<file path="src/rtl/ahb_pkg.sv">
// Shared AHB-Lite definitions for the burst master: transfer types, burst
// codes, fixed sideband values and the burst-length helper.
package ahb_pkg;

    typedef enum logic [1:0] {
        HTRANS_IDLE   = 2'd0,
        HTRANS_BUSY   = 2'd1,
        HTRANS_NONSEQ = 2'd2,
        HTRANS_SEQ    = 2'd3
    } htrans_e;

    typedef enum logic [2:0] {
        ST_IDLE,
        ST_ADDR,
        ST_SEQ,
        ST_LAST,
        ST_ERR
    } mst_state_e;

    localparam logic [2:0] HBURST_SINGLE = 3'd0;
    localparam logic [2:0] HBURST_INCR   = 3'd1;
    localparam logic [2:0] HBURST_INCR4  = 3'd3;
    localparam logic [2:0] HBURST_INCR8  = 3'd5;
    localparam logic [2:0] HBURST_INCR16 = 3'd7;

    localparam logic [2:0] HSIZE_WORD    = 3'd2;
    localparam logic [3:0] HPROT_DEFAULT = 4'b0011;

    // Unsupported codes (including plain INCR) collapse to a single beat.
    function automatic logic [4:0] beats_of(input logic [2:0] burst);
        case (burst)
            HBURST_INCR4:  beats_of = 5'd4;
            HBURST_INCR8:  beats_of = 5'd8;
            HBURST_INCR16: beats_of = 5'd16;
            default:       beats_of = 5'd1;
        endcase
    endfunction

endpackage

</file>
<file path="src/rtl/ahb_burst_master.sv">
// AHB-Lite burst initiator: SINGLE/INCR4/INCR8/INCR16 with wait states, ERROR
// termination and 1 KB splitting. Define AHB_M_BUSY_EN to add wr_avail_i/BUSY.
module ahb_burst_master
    import ahb_pkg::*;
#(
    parameter int ADDR_W = 32,
    parameter int DATA_W = 32
) (
    input  logic              clk,
    input  logic              reset,
    input  logic              cmd_valid_i,
    output logic              cmd_ready_o,
    input  logic              cmd_write_i,
    input  logic [ADDR_W-1:0] cmd_addr_i,
    input  logic [2:0]        cmd_burst_i,
    input  logic [DATA_W-1:0] wr_data_i,
`ifdef AHB_M_BUSY_EN
    input  logic              wr_avail_i,
`endif
    output logic              wr_pop_o,
    output logic [DATA_W-1:0] rd_data_o,
    output logic              rd_valid_o,
    output logic              done_o,
    output logic              err_o,
    output logic [ADDR_W-1:0] haddr,
    output logic              hwrite,
    output logic [2:0]        hsize,
    output logic [2:0]        hburst,
    output logic [1:0]        htrans,
    output logic [3:0]        hprot,
    output logic              hmastlock,
    output logic [DATA_W-1:0] hwdata,
    input  logic [DATA_W-1:0] hrdata,
    input  logic              hready,
    input  logic              hresp
);

    mst_state_e        state_q, state_d;
    logic [ADDR_W-1:0] addr_q, addr_d;
    logic [4:0]        remain_q, remain_d;
    logic              write_q, write_d;
    logic [2:0]        burst_q, burst_d;
    logic              split_q, split_d;
    logic              pend_q, pend_d;
    logic [DATA_W-1:0] hwdata_q, hwdata_d;
    logic [DATA_W-1:0] rd_data_q, rd_data_d;
    logic              rd_valid_q, rd_valid_d;
    logic              done_q, done_d;
    logic              err_q, err_d;

    htrans_e           htrans_c;
    logic [2:0]        hburst_c;
    logic              at_boundary;
    logic              busy;
    logic              addr_done;
    logic              data_done;
    logic              err_start;

    assign at_boundary = (addr_q[9:0] == 10'd0);

`ifdef AHB_M_BUSY_EN
    assign busy = (state_q == ST_SEQ) && write_q && !at_boundary && !wr_avail_i;
`else
    assign busy = 1'b0;
`endif

    assign addr_done = hready && ((state_q == ST_ADDR) || ((state_q == ST_SEQ) && !busy));
    assign data_done = hready && !hresp && pend_q &&
                       ((state_q == ST_SEQ) || (state_q == ST_LAST));
    assign err_start = pend_q && hresp && !hready &&
                       ((state_q == ST_SEQ) || (state_q == ST_LAST));

    // Once a beat lands on a 1 KB boundary the rest of the burst is undefined-length INCR.
    always_comb begin
        htrans_c = HTRANS_IDLE;
        hburst_c = burst_q;
        case (state_q)
            ST_ADDR: htrans_c = HTRANS_NONSEQ;
            ST_SEQ: begin
                if (busy)
                    htrans_c = HTRANS_BUSY;
                else if (at_boundary)
                    htrans_c = HTRANS_NONSEQ;
                else
                    htrans_c = HTRANS_SEQ;
            end
            default: htrans_c = HTRANS_IDLE;
        endcase
        if (split_q || ((state_q == ST_SEQ) && at_boundary))
            hburst_c = HBURST_INCR;
    end

    always_comb begin
        state_d    = state_q;
        addr_d     = addr_q;
        remain_d   = remain_q;
        write_d    = write_q;
        burst_d    = burst_q;
        split_d    = split_q;
        pend_d     = pend_q;
        hwdata_d   = hwdata_q;
        rd_data_d  = rd_data_q;
        rd_valid_d = 1'b0;
        done_d     = 1'b0;
        err_d      = 1'b0;

        if (data_done && !write_q) begin
            rd_valid_d = 1'b1;
            rd_data_d  = hrdata;
        end
        if (hready && ((state_q == ST_SEQ) || (state_q == ST_LAST)))
            pend_d = 1'b0;
        if (addr_done) begin
            pend_d   = 1'b1;
            addr_d   = addr_q + ADDR_W'(4);
            remain_d = remain_q - 5'd1;
            if (write_q)
                hwdata_d = wr_data_i;
            if ((state_q == ST_SEQ) && at_boundary)
                split_d = 1'b1;
        end

        case (state_q)
            ST_IDLE: begin
                if (cmd_valid_i && cmd_ready_o) begin
                    state_d  = ST_ADDR;
                    addr_d   = cmd_addr_i & ~ADDR_W'(3);
                    write_d  = cmd_write_i;
                    remain_d = beats_of(cmd_burst_i);
                    burst_d  = (beats_of(cmd_burst_i) == 5'd1) ? HBURST_SINGLE : cmd_burst_i;
                    split_d  = 1'b0;
                    pend_d   = 1'b0;
                end
            end
            ST_ADDR: begin
                if (addr_done)
                    state_d = (remain_q == 5'd1) ? ST_LAST : ST_SEQ;
            end
            ST_SEQ: begin
                if (err_start)
                    state_d = ST_ERR;
                else if (addr_done && (remain_q == 5'd1))
                    state_d = ST_LAST;
            end
            ST_LAST: begin
                if (err_start) begin
                    state_d = ST_ERR;
                end else if (hready) begin
                    state_d = ST_IDLE;
                    done_d  = 1'b1;
                end
            end
            ST_ERR: begin
                if (hready) begin
                    state_d = ST_IDLE;
                    done_d  = 1'b1;
                    err_d   = 1'b1;
                    pend_d  = 1'b0;
                end
            end
            default: state_d = ST_IDLE;
        endcase
    end

    always_ff @(posedge clk or posedge reset) begin
        if (reset) begin
            state_q    <= ST_IDLE;
            addr_q     <= '0;
            remain_q   <= '0;
            write_q    <= 1'b0;
            burst_q    <= HBURST_SINGLE;
            split_q    <= 1'b0;
            pend_q     <= 1'b0;
            hwdata_q   <= '0;
            rd_data_q  <= '0;
            rd_valid_q <= 1'b0;
            done_q     <= 1'b0;
            err_q      <= 1'b0;
        end else begin
            state_q    <= state_d;
            addr_q     <= addr_d;
            remain_q   <= remain_d;
            write_q    <= write_d;
            burst_q    <= burst_d;
            split_q    <= split_d;
            pend_q     <= pend_d;
            hwdata_q   <= hwdata_d;
            rd_data_q  <= rd_data_d;
            rd_valid_q <= rd_valid_d;
            done_q     <= done_d;
            err_q      <= err_d;
        end
    end

    // The requester may only start again once the completion pulse has been seen.
    assign cmd_ready_o = (state_q == ST_IDLE) && !done_q;
    assign wr_pop_o    = addr_done && write_q;
    assign rd_data_o   = rd_data_q;
    assign rd_valid_o  = rd_valid_q;
    assign done_o      = done_q;
    assign err_o       = err_q;
    assign haddr       = addr_q;
    assign hwrite      = write_q;
    assign hsize       = HSIZE_WORD;
    assign hburst      = hburst_c;
    assign htrans      = htrans_c;
    assign hprot       = HPROT_DEFAULT;
    assign hmastlock   = 1'b0;
    assign hwdata      = hwdata_q;

endmodule

</file>
<file path="config.mk">
export PLATFORM = asap7
export DESIGN_NAME = ahb_burst_master
export DESIGN_NICKNAME = d
export VERILOG_FILES = /design/src/rtl/ahb_pkg.sv /design/src/rtl/ahb_burst_master.sv
export SDC_FILE = /design/constraint.sdc
export NUM_CORES = 1
export LEC_CHECK = 0
export ABC_AREA = 1
export BUFFER_PORTS_ARGS = -buffer_cell BUFx2_ASAP7_75t_R
export CELL_PAD_IN_SITES_DETAIL_PLACEMENT = 0
export CELL_PAD_IN_SITES_GLOBAL_PLACEMENT = 1
export CORE_ASPECT_RATIO = 0.75
export CORE_UTILIZATION = 42
export CORNER = BC
export CTS_BUF_LIST = BUFx8_ASAP7_75t_R
export DETAILED_ROUTE_END_ITERATION = 10
export GPL_ROUTABILITY_DRIVEN = 0
export GPL_TIMING_DRIVEN = 0
export PLACE_DENSITY = 0.91
export SLEW_MARGIN = 20
export SYNTH_ARGS = -nofsm -noshare
export SYNTH_HDL_FRONTEND = slang
export SYNTH_SLANG_ARGS = --single-unit
export TNS_END_PERCENT = 5
</file>
<file path="constraint.sdc">
# times in ps, capacitances in fF
create_clock -name clk -period 321 [get_ports clk]
set_input_delay 96.3 -clock clk [delete_from_list [all_inputs] [get_ports clk]]
set_output_delay 96.3 -clock clk [all_outputs]
set_load 2 [all_outputs]
</file>
## After elaboration in Yosys (flattened, before gate mapping)

Cells that the tools add are included.

- Mux-type cells: 35
- Add/sub/neg operators: 2
- Reduce and logical (&&, ||, !) cells: 26
- Equality and inequality tests: 12

Operator list:

| kind | number |
|---|---|
| 32-bit 2-to-1 mux | 3 |
| 32-bit by 3-bit adder with 32-bit output (second input constant) | 1 |
| 5-bit 2-to-1 mux | 5 |
| 3-bit 2-to-1 mux | 8 |
| 3-bit case mux with 5 select lines | 1 |
| 5-bit case mux with 3 select lines | 1 |
| 1-bit logical AND | 14 |
| 1-bit 2-to-1 mux | 14 |
| 5-bit by 1-bit equality test with 1-bit output (second input constant) | 2 |
| 10-bit logical NOT | 1 |
| 3-bit by 2-bit equality test with 1-bit output (second input constant) | 3 |
| 3-bit equality test (second input constant) | 3 |
| 5-bit by 1-bit subtractor with 5-bit output (second input constant) | 1 |
| 1-bit logical NOT | 4 |
| 2-bit inequality test (second input constant) | 2 |
| 1-bit case mux with 2 select lines | 2 |
| 2-bit case mux with 2 select lines | 1 |
| 2-bit AND reduction | 2 |
| 3-bit by 1-bit equality test with 1-bit output (second input constant) | 1 |
| 3-bit logical NOT | 1 |
| 1-bit logical OR | 3 |
| 3-bit by 2-bit inequality test with 1-bit output (second input constant) | 1 |
| 3-bit AND reduction | 1 |

- Input bits: 105
- Output and inout bits: 115
- Bits in registers: 113

## Logic depth before layout (Yosys ltp)

Gate-level depths: netlist (run 1).

- Word-level depth: 7
- Gate-level depth with buffers: 9
- Gate-level depth less buffers: 8

## Worst setup path after synthesis (run 1)

Ideal clock, no wire load.

- Kind: reg2out
- From: register state_q[0]
- To: output port wr_pop_o
- Required time: 224.7 ps
- Path buffers: 0
- Arrival time: 136.2 ps
- Slack: 88.5 ps
- Cell stages (with the launch flop): 6
- Cells stage by stage: DFFASRHQNx1 > INVx3 > NAND2x2 > NOR2x2 > OAI21x1 > NOR2x2

- Longest elaborated chain between the ends: 4
- Elaborated cells between the ends (all ways): 5

Ends and longest elaborated chain:

| item | RTL line | RTL |
|---|---|---|
| start, declared | ahb_burst_master.sv:38 | `mst_state_e state_q, state_d;` |
| start signal, assigned | ahb_burst_master.sv:180 | `state_q <= state_d;` |
| 3-bit by 1-bit equality test with 1-bit output / 3-bit by 2-bit equality test with 1-bit output (equally long branches) | ahb_burst_master.sv:67 | `assign addr_done = hready && ((state_q == ST_ADDR) \|\| ((state_q == ST_SEQ) && !busy));` |
| 1-bit logical OR (*) | ahb_burst_master.sv:67 |  |
| 1-bit logical AND (*) | ahb_burst_master.sv:67 |  |
| 1-bit logical AND (*) | ahb_burst_master.sv:197 | `assign wr_pop_o = addr_done && write_q;` |
| end, declared | ahb_burst_master.sv:20 | `output logic wr_pop_o,` |

Mark *: on every way between the ends. The rest lies on a longest branch, timed or not.

## Final worst setup path (run 1)

- From: register addr_q[2] (netlist: haddr[2])
- To: output port hburst[1]

- Longest elaborated chain between the ends: 4

Ends and longest elaborated chain:

| item | RTL line | RTL |
|---|---|---|
| start, declared | ahb_burst_master.sv:39 | `logic [ADDR_W-1:0] addr_q, addr_d;` |
| start signal, assigned | ahb_burst_master.sv:181 | `addr_q <= addr_d;` |
| 10-bit logical NOT | ahb_burst_master.sv:59 | `assign at_boundary = (addr_q[9:0] == 10'd0);` |
| 1-bit logical AND | ahb_burst_master.sv:89 | `if (split_q \|\| ((state_q == ST_SEQ) && at_boundary))` |
| 1-bit logical OR | ahb_burst_master.sv:89 |  |
| 3-bit 2-to-1 mux | ahb_burst_master.sv:89 |  |
| end, declared | ahb_burst_master.sv:28 | `output logic [2:0] hburst,` |

Every way passes these cells.

==> impl_metrics.py, run 1 <==
metrics = {
    "pwr": {
        "p_total_uw": 3090,
        "p_leak_uw": 0.05855,
        "p_per_area_mw_per_mm2": 25530,
        "ir_worst_vdd_uv": 4722,
    },
    "synthesis": {
        "synth-seq-cells": 111,
        "synth-xor-area-share_pct": 1.779,
        "synth_area_um2": 94.27,
        "synth_cell_types": 36,
        "synth_comb_area_leader": "simple AND/OR/NAND/NOR gates",
        "synth_compound_area_share_pct": 16.05,
        "syn_inst": 699,
        "synth-simple-area-share_pct": 26.85,
        "yosys_warnings": 1,
        "ys_seq_area_share_pct": 44.63,
        "synthAdderAreaFrac_pct": 0,
        "synth.avg_cell_area_um2": 0.1349,
    },
    "timing": {
        "fin_skew_ps": 3.962,
        "finalHoldViolations": 0,
        "post-route-period-util_pct": 94.87,
        "finalSetupViolCount": 0,
        "hold-worst-slack_ps": 44.98,
        "fmax_mhz": 3284,
        "maxSlewHeadroom_pct": 73.53,
        "tns_ps": 0,
        "period_needed_ps": 304.5,
        "rsz0062_at_grt": "false",
        "tightest_slew_ps": 84.69,
        "slew_viol_final": 0,
    },
    "drt": {
        "via_per_inst": 6.303,
        "ant_nets": 0,
        "drt_pre_antenna_iters": 4,
        "via_count": 7179,
        "detail_route.wl_per_cell_um": 2.019,
        "drt-initial-drc-count": 154,
        "detail_route.wirelength_mm": 2.300,
        "drc": 0,
    },
    "floorplan": {
        "fp.dieH_um": 14.97,
        "dieArea_um2": 289.0,
        "ios": 220,
        "core_um2": 218.6,
        "initial_core_util_pct": 43.13,
        "die_w_um": 19.30,
        "fp-row-count": 47,
    },
    "global_routing": {
        "grt_overflow": 0,
        "grt_pass1_wl_mm": 3.510,
        "grt_max_degree": 44,
        "grt_pass1_vias": 6510,
        "track_usage_pct": 9.645,
    },
    "worst_setup_path": {
        "crit_type": "reg2out",
        "cp_cell_sequence": "AND4x1 > NAND2x1 > OA21x2 > INVx1 > NOR2x1 > BUFx2",
        "worst_setup_path_start_kind": "flip-flop",
        "critPathCaptureType": "output port",
        "slowest_stage": "DFFASRHQNx1",
        "path_delay_family": "flip-flops",
        "critPathRequiredTime_ps": 225,
        "cp.arrival_ps": 208,
        "crit_path_max_incr_delay_ps": 62,
        "cp_max_fo": 6,
        "critPathBufInv": 2,
    },
    "placed_design": {
        "dp_hpwl_mm": 1.812,
        "numPortBuffers": 206,
    },
    "run_status": {
        "status": "finished, final reports clean",
    },
    "run": {
        "drv_cap": 0,
    },
    "clock_network": {
        "ctsLongestPathBuffers": 2,
        "cts.sinks": 111,
        "cts_made_buffers": 9,
        "clk_pin_slew_worst_paths_ps": 15,
        "cts-root-buf": "BUFx8",
        "ctsHoldBuffers": 0,
        "htreeDepth": 3,
        "cts_tree": "done",
        "clkLatencyLatePin_ps": 44,
        "cts.repair.resized": 0,
    },
    "layout": {
        "diodes": 0,
        "seq_area_um2": 42.08,
        "syn_to_final_growth_pct": 28.41,
        "drive_above_1_share_pct": 31.39,
        "nFillCells": 1257,
        "multi_input_area_um2": 42.12,
        "nNetsFinal": 1145,
    },
    "min_path": {
        "hp-class": "reg2reg",
    },
}
## worst paths after layout
kind	start	to	slack, ps	cells after the start
setup / recovery	haddr[2]	hburst[1]	16	6
setup reg to reg	state_q[0]	remain_q[1]	97	8
min in group asynchronous	reset	rd_data_o[5]	55	2
hold / removal	split_q	split_q	45	1
hold reg to reg	split_q	split_q	45	1
max in group asynchronous	reset	rd_data_o[25]	186	4
## routing by layer
layer  share of wire (%)  wire length [µm]  GRT usage [%]
M2                    40               924          24.79
M3                    41               941          16.24
M4                    14               323          3.916
M5                   4.8               110          3.055
M6                     0                 0              0
M7                     0                 0              0
## state kept, by name, indices dropped and copies added (netlist names), 3 cells and up
| signal | flops |
|---|---|
| burst_q | 3 |
| haddr | 30 |
| hwdata | 32 |
| rd_data_o | 32 |
| remain_q | 5 |
| state_q | 3 |
## area by class of cell
type	count	area share, %
Clock buffer	9	1.301
Clock inverter	7	0.8912
Buffer	40	3.517
Sequential cell	111	34.76
Multi-Input combinational cell	417	34.79
Timing Repair Buffer	211	13.34
Tap cell	94	2.264
Inverter	129	4.757
Tie cell	121	4.372
## per-stage QoR
stage	setup slack, ps	util (%)	area [µm²]	cells
floorplan	19.73	-	99.48	818
global placement	-59.44	53.63	117.2	1118
detailed placement	40.57	54.09	118.2	1121
CTS	7.733	55.30	120.9	1137
global route	6.601	55.38	121.1	1139
finish	16.47	55.38	121.1	1139
## Yosys cell counts
| master | count | area share, % |
|---|---|---|
| NAND3x1 | 7 | 1.2 |
| TIEHIx1 | 1 | 0.046 |
| AO22x1 | 6 | 0.84 |
| AO31x2 | 1 | 0.25 |
| NAND2x2 | 6 | 0.93 |
| OR4x1 | 1 | 0.11 |
| AND2x4 | 1 | 0.15 |
| DFFASRHQNx1 | 111 | 45 |
| BUFx6f | 6 | 0.93 |
| AND4x1 | 3 | 0.32 |
| AND2x2 | 11 | 1.0 |
| NOR2x1 | 86 | 8.0 |
| AOI22x1 | 2 | 0.31 |
| AO221x1 | 1 | 0.15 |
| INVx3 | 2 | 0.15 |
| NOR3x1 | 9 | 1.5 |
| AO22x2 | 1 | 0.15 |
| OA21x2 | 15 | 1.6 |
| OR3x1 | 1 | 0.093 |
| BUFx3 | 10 | 0.93 |
| NAND2x1 | 65 | 6.0 |
| INVx1 | 125 | 5.8 |
| AOI211x1 | 1 | 0.19 |
| TIELOx1 | 1 | 0.046 |
| BUFx12f | 4 | 1.1 |
| AND3x1 | 59 | 5.5 |
| BUFx2 | 20 | 1.5 |
| AO21x1 | 75 | 7.0 |
| XOR2x1 | 5 | 0.93 |
| NAND3x2 | 3 | 0.93 |
| AO21x2 | 7 | 0.76 |
| OAI21x1 | 24 | 3.0 |
| INVx2 | 2 | 0.12 |
| AOI21x1 | 15 | 1.9 |
| NOR2x2 | 7 | 1.1 |
| XOR2x2 | 5 | 0.85 |
## cells by family (layout without fill, tap and decap cells)
group,Yosys count,count (layout)
and+or+nand+nor,259,259
buffers and inverters,169,396
AOI/OAI and AO/OA,148,148
DFF,111,111
xor gates and xnor gates,10,10
other,2,121
## power by group
group	switching [µW]	internal (µW)	total, µW
Sequential	205	869	1070
Clock	198	144	341
Combinational	904	770	1670
## layout by cell type, fill, tap and decap left out, types with 6 or more instances in the layout
cell type	Yosys	routed
AND2x2	11	11
AND3x1	59	59
AO21x1	75	75
AO21x2	7	7
AO22x1	6	6
AOI21x1	15	15
BUFx2	20	226
BUFx3	10	12
BUFx6f	6	6
BUFx8	0	9
DFFASRHQNx1	111	111
INVx1	125	125
NAND2x1	65	65
NAND2x2	6	6
NAND3x1	7	7
NOR2x1	86	86
NOR2x2	7	7
NOR3x1	9	9
OA21x2	15	15
OAI21x1	24	24
TIEHIx1	1	114
TIELOx1	1	7
## worst reg2reg max path, stage by stage, from the launching register on
cell and delay (ps):
DFFASRHQNx1 40, BUFx3 19, INVx3 12, NAND3x1 15
AOI21x1 42, BUFx12f 29, BUFx12f 19, AND3x1 19
OA21x2 15
## repair_timing
| action | 4_1_cts | 5_1_grt |
|---|---|---|
| setup buffers | 0 | 2 |
| hold endpoints to repair | 0 | 0 |
| setup endpoints to repair | 0 | 1 |
Note: power is estimated with default switching activity, not from simulation.
==> run 2, diff against run 1 <==
Settings changed: ABC_CLOCK_PERIOD_IN_PS set to 321, PLACE_DENSITY 0.91 to 0.87.
==> impl_metrics.py, run 2 (same netlist as run 1, synthesis figures left out) <==
metrics = {
    "timing": {
        "tightest_slew_ps": 91.25,
        "maxSlewHeadroom_pct": 71.48,
        "tns_ps": 0,
        "finalSetupViolCount": 0,
        "slew_viol_final": 0,
        "post-route-period-util_pct": 96.79,
        "period_needed_ps": 310.7,
        "fin_skew_ps": 4.561,
        "rsz0062_at_grt": "false",
        "finalHoldViolations": 0,
        "fmax_mhz": 3218,
        "hold-worst-slack_ps": 44.61,
    },
    "clock_network": {
        "ctsLongestPathBuffers": 2,
        "cts_setup_buffers": 0,
        "clk_pin_slew_worst_paths_ps": 17,
        "cts-root-buf": "BUFx8",
        "ctsHoldBuffers": 0,
        "cts_made_buffers": 9,
        "clkLatencyLatePin_ps": 46,
        "htreeDepth": 3,
        "cts_tree": "done",
        "cts.sinks": 111,
        "cts.repair.resized": 0,
    },
    "drt": {
        "drc": 0,
        "via_count": 7174,
        "detail_route.wirelength_mm": 2.255,
        "via_per_inst": 6.315,
        "detail_route.wl_per_cell_um": 1.985,
        "drt-initial-drc-count": 190,
        "drt_pre_antenna_iters": 4,
        "ant_nets": 0,
    },
    "pwr": {
        "clockPowerShare_pct": 11.8,
        "p_total_uw": 3097,
        "p_seq_share_pct": 34.9,
        "p_per_area_mw_per_mm2": 25600,
        "ir_worst_vdd_uv": 4935,
        "switching_share_pct": 42.15,
        "p_int_uw": 1792,
        "p_leak_uw": 0.05830,
        "comb_power_share_pct": 53.2,
        "p_sw_uw": 1306,
    },
    "floorplan": {
        "fp.dieH_um": 14.97,
        "core_um2": 218.6,
        "initial_core_util_pct": 43.13,
        "fp-row-count": 47,
        "ios": 220,
        "die_w_um": 19.30,
        "dieArea_um2": 289.0,
    },
    "worst_setup_path": {
        "worst_setup_path_start_kind": "flip-flop",
        "cpMostUsedCell": "NOR2x2",
        "crit_type": "reg2out",
        "path_delay_family": "flip-flops",
        "cp_cell_sequence": "INVx3 > NAND2x2 > NOR2x2 > OAI21x1 > NOR2x2 > BUFx2",
        "critPathCaptureType": "output port",
        "critPathRequiredTime_ps": 225,
        "slowest_stage": "DFFASRHQNx1",
        "cp.arrival_ps": 214,
        "crit_path_max_incr_delay_ps": 66,
        "critPathBufInv": 2,
        "cp_max_fo": 5,
    },
    "placed_design": {
        "dp_cells": 1120,
        "dp_hpwl_mm": 1.782,
        "numPortBuffers": 206,
    },
    "global_routing": {
        "top_usage_layer": "M2",
        "track_usage_pct": 9.565,
        "grt_overflow": 0,
        "m4_usage_pct": 3.903,
        "grt_use_m2_pct": 23.61,
        "grt_max_degree": 41,
        "grt_pass1_vias": 6554,
        "grt_util_m3_pct": 16.56,
        "grt_pass1_wl_mm": 3.485,
    },
    "layout": {
        "syn_to_final_growth_pct": 28.33,
        "final_cells": 1136,
        "diodes": 0,
        "layout_commonest_cell": "BUFx2",
        "drive_above_1_share_pct": 31.29,
        "nNetsFinal": 1142,
        "final_cell_mix": "BUFx2, INVx1, TIEHIx1, DFFASRHQNx1, NOR2x1",
        "final_util_pct": 55.35,
    },
    "run": {
        "drv_cap": 0,
    },
    "min_path": {
        "hp-class": "reg2reg",
    },
    "run_status": {
        "status": "finished, final reports clean",
    },
}
run 2: changes by cell type in the layout (fill, tap and decap cells not counted):
cell and delta:
BUFx8 +1, CKINVDCx6p67 +1, INVx4 -1, BUFx3 -2
INVx3 -1, INVx5 +1, BUFx16f -1, INVx1 -1
run 2: stage by stage:
stage,setup WS [ps],cell area (µm²)
2_1_floorplan,19.73,99.48
3_3_place_gp,-65.02,117.2
3_5_place_dp,40.90,117.9
4_1_cts,9.944,121.0
5_1_grt,2.221,121.0
6_report,10.29,121.0
run 2: power by group through the flow:
stage | sequential [µW] | combinational [µW] | clock, µW
2_1_floorplan | 1080 | 1230 | 0
5_1_grt | 1100 | 1730 | 387
4_1_cts | 1080 | 1660 | 372
3_5_place_dp | 1100 | 1650 | 0
6_report | 1080 | 1650 | 366
3_3_place_gp | 1100 | 1640 | 0
run 2: cell type report:
type | count | area [µm²]
clock inverters | 6 | 1.327
tie cells | 121 | 5.293
repair buffers | 208 | 15.66
multi-input cells | 417 | 42.12
fillers | 1240 | 97.61
plain buffers | 40 | 4.257
well taps | 94 | 2.741
inverters | 129 | 5.759
clock buffers | 10 | 1.750
flip-flops and latches | 111 | 42.08
run 2: worst reg2reg max path, stage by stage (launching register included):
cell	delay, ps
DFFASRHQNx1	66
INVx3	19
NAND3x1	16
AOI21x1	42
BUFx12f	29
BUFx12f	19
AND3x1	19
OA21x2	16
run 2: path summary, 6_finish.rpt:
| path | depth (start not counted) | startpoint | end | slack (ps) |
|---|---|---|---|---|
| min in group asynchronous | 2 | reset | haddr[14] | 66 |
| max in group asynchronous | 4 | reset | hwdata[19] | 155 |
| max reg2reg | 7 | state_q[0] | remain_q[1] | 85 |
| min reg2reg | 1 | split_q | split_q | 45 |
| min | 1 | split_q | split_q | 45 |
| max | 6 | state_q[0] | wr_pop_o | 10 |
run 2: layer usage:
layer | vias up | wire [µm]
M7 | - | 0
M6 | 0 | 0
M5 | 0 | 131
M4 | 128 | 288
M3 | 475 | 934
M2 | 3851 | 900
M1 | 2720 | -
==> run 3, diff against run 2 <==
Settings changed: CELL_PAD_IN_SITES_DETAIL_PLACEMENT 0 to not set, CELL_PAD_IN_SITES_GLOBAL_PLACEMENT 1 to not set, CORE_MARGIN set to 2, CORE_UTILIZATION 42 to 55, PLACE_DENSITY 0.87 to 0.88.
==> impl_metrics.py, run 3 (same netlist as run 1, synthesis figures left out) <==
metrics = {
    "worst_setup_path": {
        "r2r_cells": 7,
        "critPathRequiredTime_ps": 225,
        "path_delay_family": "flip-flops",
        "cp_max_fo": 5,
        "cpMostUsedCell": "NOR2x2",
        "cp_cell_sequence": "INVx3 > NAND2x2 > NOR2x2 > OAI21x1 > NOR2x2 > BUFx2",
        "reg2reg_from": "state_q[0]",
        "path_depth": 6,
        "critPathCaptureType": "output port",
        "slowest_stage": "DFFASRHQNx1",
        "cp.arrival_ps": 215,
        "worst_setup_path_start_kind": "flip-flop",
        "r2r_setup_slack_ps": 81,
        "critPathBufInv": 2,
        "crit_path_max_incr_delay_ps": 67,
        "crit_type": "reg2out",
        "r2r_end": "haddr[3]",
    },
    "min_path": {
        "min-delay-start": "split_q",
        "holdPathStages": 1,
        "hp-class": "reg2reg",
        "min_to": "split_q",
    },
    "clock_network": {
        "cts_made_buffers": 9,
        "clk_pin_slew_worst_paths_ps": 16,
        "cts-root-buf": "BUFx8",
        "cts_setup_buffers": 0,
        "cts.sinks": 111,
        "cts_tree": "done",
        "ctsLongestPathBuffers": 2,
        "clkLatencyLatePin_ps": 43,
        "cts.repair.resized": 0,
        "ctsHoldBuffers": 0,
        "htreeDepth": 3,
    },
    "timing": {
        "finalSetupViolCount": 0,
        "slew_viol_final": 0,
        "post-route-period-util_pct": 97.02,
        "rsz0062_at_grt": "false",
        "hold-worst-slack_ps": 44.82,
        "tightest_slew_ps": 82.49,
        "maxSlewHeadroom_pct": 74.22,
        "tns_ps": 0,
        "finalHoldViolations": 0,
        "fin_skew_ps": 3.254,
        "period_needed_ps": 311.4,
        "fmax_mhz": 3211,
    },
    "layout": {
        "syn_to_final_growth_pct": 27.98,
        "final_cell_mix": "BUFx2, INVx1, TIEHIx1, DFFASRHQNx1, NOR2x1",
        "layout_commonest_cell": "BUFx2",
        "nNetsFinal": 1142,
        "final_cells": 1124,
        "design_area_um2": 120.7,
        "drive_above_1_share_pct": 31.29,
        "diodes": 0,
    },
    "run": {
        "drv_cap": 0,
    },
    "floorplan": {
        "dieArea_um2": 293.2,
        "initial_core_util_pct": 56.73,
        "fp-row-count": 41,
        "ios": 220,
        "fp.dieH_um": 15.34,
        "die_w_um": 19.12,
        "core_um2": 166.2,
    },
    "placed_design": {
        "dp_hpwl_mm": 1.978,
        "dp_cells": 1108,
        "numPortBuffers": 206,
        "post_dp_cell_area_um2": 117.6,
    },
    "global_routing": {
        "grt_overflow": 0,
        "grt_util_m3_pct": 17.49,
        "grt_max_degree": 50,
        "grt_pass1_vias": 6578,
        "grt_pass1_wl_mm": 3.621,
        "track_usage_pct": 9.802,
        "grt_use_m2_pct": 22.76,
        "top_usage_layer": "M2",
        "m4_usage_pct": 4.723,
    },
    "drt": {
        "ant_nets": 0,
        "via_per_inst": 6.488,
        "via_count": 7292,
        "drt_pre_antenna_iters": 4,
        "detail_route.wl_per_cell_um": 2.163,
        "detail_route.wirelength_mm": 2.431,
        "drt-initial-drc-count": 153,
        "drc": 0,
    },
    "pwr": {
        "p_leak_uw": 0.05830,
        "p_per_area_mw_per_mm2": 25790,
        "p_total_uw": 3111,
        "ir_worst_vdd_uv": 10780,
    },
    "run_status": {
        "status": "finished, final reports clean",
    },
}
==> run 3: cell types whose count changed in the layout (fill, tap and decap cells not counted) <==
cell,previous run,this run
CKINVDCx6p67,2,3
INVx5,3,2
INVx4,0,1
CKINVDCx5p33,1,0
==> run 3: power by group <==
| group | total, µW | switching (µW) | internal, µW |
|---|---|---|---|
| clock | 361 | 201 | 160 |
| combinational | 1660 | 897 | 763 |
| sequential | 1090 | 220 | 870 |
==> run 3: metrics by stage <==
step | util [%] | setup WS (ps)
after detailed placement | 70.74 | 41.32
after CTS | 72.60 | 9.121
after global placement | 70.34 | -51.39
after global routing | 72.60 | 1.505
after floorplan | - | 19.73
final | 72.60 | 9.559
==> run 3: worst max-delay path by stage <==
stage | startpoint | to | slack [ps]
global placement | reset | hwdata[29] | -51
detailed placement | hready | haddr[3] | 41
finish | state_q[0] | wr_pop_o | 10
CTS | state_q[0] | wr_pop_o | 9
floorplan | reset | burst_q[0] | 20
global route | state_q[0] | wr_pop_o | 2
==> run 3: final cells by class <==
type | instances | area [µm²]
Sequential cell | 111 | 42.08
Clock buffer | 10 | 1.750
Tie cell | 121 | 5.293
Buffer | 40 | 4.257
Multi-Input combinational cell | 417 | 42.12
Fill cell | 898 | 45.53
Timing Repair Buffer | 208 | 15.66
Tap cell | 82 | 2.391
Clock inverter | 6 | 1.341
Inverter | 129 | 5.759
==> run 3: per-layer routing <==
metal / share of wire, % / wire length [µm]
M2: 37 / 905
M3: 42 / 1016
M6: 0 / 0
M5: 6.8 / 166
M7: 0 / 0
M4: 14 / 342
==> run 3: worst register-to-register path, delay by kind of cell, from the launching register on <==
| family | cells | stage delay [ps] |
|---|---|---|
| buffers and inverters | 3 | 69 |
| flip-flops | 1 | 67 |
| AO/OA/AOI/OAI | 2 | 45 |
| AND/OR/NAND/NOR | 2 | 46 |
